[config.mk]
export PLATFORM = asap7
export DESIGN_NAME = seq_detector_param
export DESIGN_NICKNAME = d
export VERILOG_FILES = /design/src/rtl/seq_detector_param.sv
export SDC_FILE = /design/constraint.sdc
export NUM_CORES = 1
export LEC_CHECK = 0
export BUFFER_PORTS_ARGS = -buffer_cell BUFx2_ASAP7_75t_R
export CAP_MARGIN = 20
export CELL_PAD_IN_SITES_DETAIL_PLACEMENT = 1
export CELL_PAD_IN_SITES_GLOBAL_PLACEMENT = 1
export CORE_MARGIN = 1
export CORE_UTILIZATION = 41
export CORNER = BC
export DETAILED_ROUTE_END_ITERATION = 6
export GPL_ROUTABILITY_DRIVEN = 0
export HOLD_SLACK_MARGIN = 5.0
export PLACE_DENSITY = 0.81
export SLEW_MARGIN = 10
export SYNTH_ARGS = -nofsm -noshare
export SYNTH_HDL_FRONTEND = slang
export SYNTH_SLANG_ARGS = --single-unit
[constraint.sdc]
# times in ps, capacitances in fF
create_clock -name clk -period 246 [get_ports clk]
set_clock_uncertainty 15 [all_clocks]
set_input_delay 12.3 -clock clk [delete_from_list [all_inputs] [get_ports clk]]
set_output_delay 12.3 -clock clk [all_outputs]
set_load 2 [all_outputs]
[src/rtl/seq_detector_param.sv]
// Parametrised serial bit-pattern detector.
// Watches a 1-bit stream and flags every occurrence of PATTERN. The match can
// be reported in the same cycle (Mealy) or one cycle later (Moore). Overlap
// handling is selectable. A saturating counter tracks the number of matches.
//
// Ports:
//   clk        clock; all state updates on the rising edge
//   rst        synchronous reset, active-high
//   en         x is valid and accepted this cycle
//   x          serial data bit (first bit received aligns with PATTERN MSB)
//   clr_cnt    synchronous clear of match_cnt; wins over a simultaneous match
//   y          match indication (combinational when MOORE=0, registered when MOORE=1)
//   match_cnt  saturating match count
module seq_detector_param #(
  parameter int unsigned N       = 4,
  parameter logic [N-1:0] PATTERN = 4'b1010,
  parameter bit          OVERLAP = 1'b1,
  parameter bit          MOORE   = 1'b0,
  parameter int unsigned CNT_W   = 8
) (
  input  logic             clk,
  input  logic             rst,
  input  logic             en,
  input  logic             x,
  input  logic             clr_cnt,
  output logic             y,
  output logic [CNT_W-1:0] match_cnt
);

  localparam int unsigned HW = N - 1;
  localparam int unsigned FW = (N > 2) ? $clog2(N) : 1;
  localparam logic [FW-1:0]    FILL_FULL = FW'(N - 1);
  localparam logic [CNT_W-1:0] CNT_MAX   = '1;

  logic [HW-1:0] hist;
  logic [HW-1:0] hist_nxt;
  logic [FW-1:0] fill;
  logic [FW-1:0] fill_nxt;
  logic          match_c;

  // Match term and next history/fill for an accepted bit
  always_comb begin
    match_c  = 1'b0;
    hist_nxt = hist;
    fill_nxt = fill;

    match_c = en && !rst && (fill == FILL_FULL) && ({hist, x} == PATTERN);

    // Keep the newest N-1 bits: dropping the MSB of {hist,x} also covers N=2.
    hist_nxt = HW'({hist, x});

    if (match_c && !OVERLAP) begin
      fill_nxt = '0;
    end else if (fill != FILL_FULL) begin
      fill_nxt = fill + FW'(1);
    end
  end

  // History, fill level and saturating match counter
  always_ff @(posedge clk) begin
    if (rst) begin
      hist      <= '0;
      fill      <= '0;
      match_cnt <= '0;
    end else begin
      if (en) begin
        hist <= hist_nxt;
        fill <= fill_nxt;
      end
      if (clr_cnt) begin
        match_cnt <= '0;
      end else if (match_c && (match_cnt != CNT_MAX)) begin
        match_cnt <= match_cnt + CNT_W'(1);
      end
    end
  end

  // Output timing selection
  generate
    if (MOORE) begin : g_moore
      logic y_q;

      // Registered match: high for the single cycle after the matching bit
      always_ff @(posedge clk) begin
        if (rst) begin
          y_q <= 1'b0;
        end else begin
          y_q <= match_c;
        end
      end

      assign y = y_q;
    end else begin : g_mealy
      assign y = match_c;
    end
  endgenerate

endmodule
==> metrics.txt, run 1 <==
Area contributors post-synth=DFFHQNx1 (44%), OA211x2 (11%), INVx1 (6.0%); final setup fails=0; postcts setup bufs=0; storage element area=roughly 3.8 µm²; area occupied by multi-input gates=4.23 µm²; max-slew violation count=0; DR DRC count=0; #FFs+latches synth=13; VDD IR-drop max=3.80 mV; Avg Inst Size Synth=0.130 µm²; DRT Pass-1 Iters=2; P_leak=6.80 nW; worst-path maximum fanout=5; PortBufs=13; H-Tree Depth=1; Worst-path clk slew=18 ps; Routed M4 length=13 µm; critical path type=reg -> reg; fillcell total=170; CP Data Arrival Time=218 ps; # rows=16; area delta synth->final=34.1%; Die H=6.60 µm; post-synth top area share=0.436; status=finished clean; Placeable Area=approximately 20 µm²; initial DRC count=16; CTS tree=built; first-pass GRT wire length=317 µm; WP data required=between 200 and 300 ps; # diodes=0; Tmin final=208 ps; worst hold path class=in -> reg; average wire per standard cell=1.43 µm; Final Cycle Share=0.845; Die Area=between 40 and 50 µm²; Final Net Count=101; Worst setup SP type=flip-flop; DR top layer=M5; Setup TNS=0 ps; cell type with the largest total area after synthesis=DFFHQNx1; M3 WL=about 95 µm; routed vias/inst=5.48; sequential fraction of the synthesis area=0.436; FMAX=4.81 GHz; Finished Core Util=0.594; die width=6.60 µm; Vias=696; crit end category=flip-flop; Post-Syn Nets=72; pin count of the biggest net entering global routing=9; Overflow after GRT=0; CTS max path bufs=2; worst rel slew slack=0.832; most common cell after layout, fill and taps aside=BUFx2; CTS buffer count=3; pin slew with the least headroom to its limit=53.9 ps; # IOs=14; Synth cell types=19; most frequent cells in the layout=BUFx2 (29), DFFHQNx1 (13), INVx1 (12); total routed wirelength=181 µm; RSZ-0062 raised after global routing=no; share of layout cells above drive strength 1=0.484; GRT Total Usage=0.0587; M2 Wirelength=68 µm; final hold vios=0; HPWL Detailed=117 µm; yosys warns=1; pwr/cell area=~13000 nW/µm²; MaxCap Viol Count=0; starting density of the core=0.443; Power Total=0.000146 W; Clk Latency, worst-skew pair=just over 30 ps; vias in the first global route=around 760; antenna viol nets, final=0; Synth Instances=67; CTS Root Cell=BUFx2; synthesized area=8.69 µm²; worst hold slack=around 8.7 ps; Sink Count=13
==> sequential cells by signal (all words and copies together) (netlist names) <==
name	flops
hist	3
fill	2
match_cnt	8
==> cells in the mapped netlist <==
master	n
AND2x2	1
AND3x1	2
AOI211x1	1
BUFx3	1
DFFHQNx1	13
INVx1	12
INVx2	1
NAND2x1	5
NOR2x1	4
OA211x2	8
OA21x2	1
OAI21x1	4
OR2x2	1
OR2x4	2
OR3x1	5
OR4x1	1
OR4x2	3
OR5x1	1
XNOR2x1	1
==> final cells by class <==
type / instances / share of cell area
Clock buffer: 4 / 0.0250
Inverter: 13 / 0.0501
Multi-Input combinational cell: 40 / 0.363
Sequential cell: 13 / 0.325
Timing Repair Buffer: 25 / 0.156
Tap cell: 32 / 0.0801
==> metal layers <==
metal	global-route usage	vias to the layer above
M1	-	281
M2	0.107	377
M3	0.127	28
M4	0.0304	10
M5	0.0201	0
M6	0	0
M7	0	-
==> cells by family after synthesis <==
kind of cell / Yosys count / share of synthesized area
xor+xnor: 1 / 0.0201
compound gates: 14 / 0.193
simple gates: 25 / 0.273
buf+inv: 14 / 0.0772
flops: 13 / 0.436
==> repair_timing <==
item	in CTS	in global routing
endpoints found under the hold margin	9	0
resized for setup	0	0
hold buffers	12	0
endpoints found under the setup margin	0	0
==> critical path, cell delays in order (launching register included) <==
cell and delay [ps]:
DFFHQNx1 50, OR4x2 39, OR3x1 24, OR3x1 26, OR2x2 20, AOI211x1 11, BUFx2 15
==> final timing paths <==
check,from,end,slack (ps),cells after the start
hold / removal,en,hist[1]$_SDFFE_PP0P_,9,4
setup / recovery,match_cnt[1]$_SDFFE_PP0P_,match_cnt[7]$_SDFFE_PP0P_,38,6
setup reg to reg,match_cnt[1]$_SDFFE_PP0P_,match_cnt[7]$_SDFFE_PP0P_,38,6
hold reg to reg,match_cnt[2]$_SDFFE_PP0P_,match_cnt[2]$_SDFFE_PP0P_,36,2
==> report_power, final <==
group | total [W] | switching [W] | internal (W)
combinational | 0.0000142 | 0.00000632 | 0.00000786
sequential | 0.0000836 | 0.00000187 | 0.0000817
clock | 0.0000487 | 0.0000271 | 0.0000216
total | 0.000146 | 0.0000353 | 0.000111
==> per-stage QoR <==
| step | cells | area, µm² | setup slack [ps] |
|---|---|---|---|
| after floorplan | 67 | 8.69 | 51.6 |
| after global placement | 111 | 10.5 | 48.0 |
| after detailed placement | 111 | 10.5 | 45.1 |
| after CTS | 127 | 11.6 | 41.5 |
| after global routing | 127 | 11.6 | 33.5 |
| final | 127 | 11.6 | 38.2 |
(Power assumes the default switching activity.)
==> run 2, diff against run 1 <==
- clock period: 246 -> 195 ps (I/O delays scaled with it)
==> metrics.txt, run 2 (synthesis gave the netlist of run 1 again) <==
status=finished clean; HPWL Detailed=136 µm (+16%); Setup TNS=0 ps (unchanged); CTS max path bufs=2 (unchanged); max-slew violation count=0 (unchanged); Vias=715 (+2.7%); H-Tree Depth=1 (unchanged); # diodes=0 (unchanged); fillcell total=169 (-0.59%); starting density of the core=0.443 (unchanged); die width=6.60 µm (unchanged); critical path type=reg -> reg; DRT Pass-1 Iters=2 (unchanged); Clk Latency, worst-skew pair=31 ps (about the same); worst hold path class=in -> reg; PortBufs=13 (unchanged); Reg with most FFs=match_cnt; pin count of the biggest net entering global routing=9 (unchanged); pwr/cell area=14900 nW/µm² (+19%); CP Data Arrival Time=203 ps (-15 ps); crit end category=flip-flop; FMAX=5.33 GHz (+11%); vias in the first global route=763 (+1.1%); reg2reg end=match_cnt[6]$_SDFFE_PP0P_; Final Cycle Share=0.963 (+0.118); DR DRC count=0 (unchanged); Worst R2R Setup Slack=7 ps (-31 ps); Sink Count=13 (unchanged); first-pass GRT wire length=357 µm (+13%); Overflow after GRT=0 (unchanged); Worst-path clk slew=17 ps (about the same); Sequential Power Share=0.568 (-0.002); Cells after DPL=120 (+8.1%); switching part of the total=0.236 (-0.00533); worst hold slack=7.45 ps (-1.28 ps); logic gate share of total power=0.108 (+0.011); CTS buffer count=3 (unchanged); CTS tree=built; MaxCap Viol Count=0 (unchanged); Die Area=43.6 µm² (unchanged); pin slew with the least headroom to its limit=57.7 ps (+3.78 ps); Clk pwr share=0.324 (-0.009); Final Net Count=110 (+8.9%); average wire per standard cell=1.51 µm (+6.3%); # rows=16 (unchanged); most common cell after layout, fill and taps aside=BUFx2; routed vias/inst=5.26 (-4.1%); crit path launch=match_cnt[1]$_SDFFE_PP0P_; worst-path maximum fanout=4 (-1); worst rel slew slack=0.820 (-0.0118); final non-filler cell total=136 (+7.1%); Largest register FFs=8 (unchanged); Worst setup SP type=flip-flop; Regs by FF count=match_cnt (8), hist (3), fill (2); share of layout cells above drive strength 1=0.529 (+0.0446); final setup fails=0 (unchanged); Sw Pwr=0.0000437 W (+24%); total routed wirelength=206 µm (+14%); WP data required=210 ps (-46 ps); CTS Root Cell=BUFx2; post-cts resize count=0 (unchanged); antenna viol nets, final=0 (unchanged); # IOs=14 (unchanged); RSZ-0062 raised after global routing=no; Power Total=0.000185 W (+27%); total placed instance area=11.3 µm² (+7.5%); Die H=6.60 µm (unchanged); VDD IR-drop max=5.17 mV (+36%); Tmin final=188 ps (-20.1 ps); reg2reg start=match_cnt[1]$_SDFFE_PP0P_; P_int=0.000142 W (+27%); initial DRC count=6 (-10); GRT Total Usage=0.0676 (+0.00891); area delta synth->final=43.1%; design area=12.4 µm² (+6.8%); most frequent cells in the layout=BUFx2 (29), DFFHQNx1 (13), INVx1 (12); worst setup path endpoint=match_cnt[6]$_SDFFE_PP0P_; Placeable Area=19.6 µm² (unchanged); R2R depth=5 (-1); final hold vios=0 (unchanged); P_leak=8.03 nW (+18%)
-- run 2: power by group through the flow --
stage,sequential [W],clock (W),combinational (W)
3_5_place_dp,0.000109,0,0.0000143
5_1_grt,0.000105,0.0000635,0.0000210
3_3_place_gp,0.000109,0,0.0000139
2_1_floorplan,0.000109,0,0.00000846
6_report,0.000105,0.0000601,0.0000200
4_1_cts,0.000105,0.0000607,0.0000197
-- run 2: what timing repair did --
action,CTS,global route
hold buffers,12,0
setup buffers,0,0
endpoints found under the hold margin,9,0
-- run 2: how the worst min path moves through the flow --
stage | startpoint | to | slack (ps) | cells after the start
floorplan | rst | match_cnt[7]$_SDFFE_PP0P_ | -10 | 1
global placement | clr_cnt | match_cnt[7]$_SDFFE_PP0P_ | 5 | 2
detailed placement | clr_cnt | match_cnt[7]$_SDFFE_PP0P_ | 5 | 2
CTS | en | hist[1]$_SDFFE_PP0P_ | 6 | 4
global route | en | hist[1]$_SDFFE_PP0P_ | 7 | 4
finish | en | hist[1]$_SDFFE_PP0P_ | 7 | 4
-- run 2: per-layer routing --
layer	routed length, µm	track usage	vias to the layer above
M4	15	0.0353	12
M2	78	0.137	377
M3	105	0.135	27
M5	7	0.0231	0
M6	0	0	0
M7	0	0	-
M1	-	-	299
-- run 2: layout make-up --
class,count,area (µm²),share of cell area
multi-input cells,40,4.23,0.340
flip-flops and latches,13,3.79,0.305
repair buffers,34,2.61,0.210
well taps,32,0.933,0.0750
inverters,13,0.583,0.0469
clock buffers,4,0.292,0.0234
-- run 2: per-stage QoR --
stage / setup slack, ps / utilization
6_report: 7.26 / 0.635
5_1_grt: 4.03 / 0.635
4_1_cts: 8.95 / 0.635
3_5_place_dp: 3.25 / 0.575
3_3_place_gp: 4.31 / 0.575
2_1_floorplan: 0.601 / -
-- run 2: critical path, stage by stage (launching register included) --
cell and delay, ps:
DFFHQNx1 40, OR4x2 38, OR3x1 25, OR3x1 26, OR2x2 20, OA211x2 22
==> run 3, diff against run 2 <==
- CORE_UTILIZATION: 41 -> 44
- PLACE_DENSITY: 0.81 -> 0.85
- clock period: 195 -> 240 ps (I/O delays scaled with it)
==> metrics.txt, run 3 (synthesis gave the netlist of run 1 again) <==
CP delay by family, top=simple AND/OR/NAND/NOR gates; final setup fails=0 (unchanged); design area=11.6 µm² (-6.3%); final hold vios=0 (unchanged); Hold EP=hist[1]$_SDFFE_PP0P_; worst-path maximum fanout=5 (+1); share of layout cells above drive strength 1=0.484 (-0.0446); FMAX=4.87 GHz (-8.5%); Vias=679 (-5.0%); most frequent cells in the layout=BUFx2 (29), DFFHQNx1 (13), INVx1 (12); vias in the first global route=739 (-3.1%); Setup TNS=0 ps (unchanged); # IOs=14 (unchanged); reg2reg end=match_cnt[7]$_SDFFE_PP0P_; P_leak=6.80 nW (-15%); CTS max path bufs=2 (unchanged); CTS Root Cell=BUFx2; Final Net Count=101 (-8.2%); hold depth=4 (unchanged); DRT Pass-1 Iters=2 (unchanged); VDD IR-drop max=4.24 mV (-18%); critical path type=reg -> reg; Sink Count=13 (unchanged); status=finished clean; worst hold path class=in -> reg; worst hold slack=8.24 ps (+0.791 ps); HP Start=en; starting density of the core=0.460 (+0.0164); pin count of the biggest net entering global routing=9 (unchanged); first-pass GRT wire length=314 µm (-12%); CTS tree=built; crit end category=flip-flop; total placed instance area=10.5 µm² (-7.0%); die width=6.44 µm (-2.4%); H-Tree Depth=1 (unchanged); WP data required=250 ps (+40 ps); area delta synth->final=34.1%; M3 global-route usage=0.132 (-0.00378); reg2reg start=match_cnt[0]$_SDFFE_PP0P_; Worst R2R Setup Slack=35 ps (+27 ps); HPWL Detailed=120 µm (-12%); MaxCap Viol Count=0 (unchanged); routed vias/inst=5.35 (+1.7%); Largest register FFs=8 (unchanged); M2 Use GR=0.106 (-0.0310); crit-path max cell delay=49 ps (+10 ps); # diodes=0 (unchanged); Die H=6.44 µm (-2.4%); Final Cycle Share=0.855 (-0.107); antenna viol nets, final=0 (unchanged); worst rel slew slack=0.832 (+0.0127); RSZ-0062 raised after global routing=no; Die Area=41.5 µm² (-4.8%); Critical-path top delay cell=DFFHQNx1; pin slew with the least headroom to its limit=53.6 ps (-4.06 ps); Tmin final=205 ps (+17.5 ps); initial DRC count=22 (+16); crit path launch=match_cnt[0]$_SDFFE_PP0P_; pwr/cell area=12800 nW/µm² (-14%); CP Data Arrival Time=215 ps (+12 ps); CTS buffer count=3 (unchanged); Overflow after GRT=0 (unchanged); Regs by FF count=match_cnt (8), hist (3), fill (2); Clk Latency, worst-skew pair=31 ps (about the same); DR DRC count=0 (unchanged); Cell Chain, Critical Path=OR4x2 -> OR3x1 -> OR3x1 -> OR2x2 -> AOI211x1 -> BUFx2; max-slew violation count=0 (unchanged); average wire per standard cell=1.46 µm (-3.3%); total routed wirelength=186 µm (-9.7%); most common cell after layout, fill and taps aside=BUFx2; M4 Usage GRT=0.0283 (-0.00701); Reg with most FFs=match_cnt; PortBufs=13 (unchanged); GRT Total Usage=0.0596 (-0.00802); Worst setup SP type=flip-flop; Top cell by count, worst path=OR3x1; Top Usage Layer GRT=M3; Placeable Area=18.9 µm² (-3.6%); WP buf/inv=1 (+1); Power Total=0.000149 W (-19%); R2R depth=6 (+1); # rows=16 (unchanged); Worst-path clk slew=18 ps (about the same); post-cts resize count=0 (unchanged)
==> run 3: how the worst max path moves through the flow <==
stage	endpoint	slack, ps	cells past startpoint
floorplan	match_cnt[6]$_SDFFE_PP0P_	46	5
global placement	match_cnt[6]$_SDFFE_PP0P_	42	5
detailed placement	match_cnt[6]$_SDFFE_PP0P_	40	5
CTS	match_cnt[7]$_SDFFE_PP0P_	36	6
global route	match_cnt[7]$_SDFFE_PP0P_	30	6
finish	match_cnt[7]$_SDFFE_PP0P_	35	6
==> run 3: area by class of cell <==
cell class              count  area (µm²)
clock buffers               4       0.292
repair buffers             25        1.82
flip-flops and latches     13        3.79
fillers                   156        7.25
well taps                  32       0.933
inverters                  13       0.583
multi-input cells          40        4.23
==> run 3: timing repair <==
action,4_1_cts,5_1_grt
setup buffers,0,0
hold buffers,12,0
endpoints found under the hold margin,9,0
==> run 3: tightest hold or removal path: stages <==
cell     delay (ps)
BUFx2            10
BUFx2            14
NAND2x1           6
OA211x2          24
==> run 3: stage by stage <==
| step | setup WS [ps] | utilization | cells |
|---|---|---|---|
| final | 34.7 | 0.617 | 127 |
| after global placement | 42.2 | 0.555 | 111 |
| after floorplan | 45.6 | - | 67 |
| after global routing | 29.8 | 0.617 | 127 |
| after detailed placement | 40.1 | 0.555 | 111 |
| after CTS | 35.7 | 0.617 | 127 |
==> run 3: routing by layer <==
metal  part of all wire  wire length, µm
M2                 0.36               67
M3                 0.52               97
M4                0.075               14
M5                0.038                7
M6                    0                0
M7                    0                0
==> run 3: power breakdown <==
part / total [W] / switching (W) / internal, W
Combinational: 0.0000146 / 0.00000650 / 0.00000806
Sequential: 0.0000858 / 0.00000202 / 0.0000838
Clock: 0.0000488 / 0.0000267 / 0.0000222
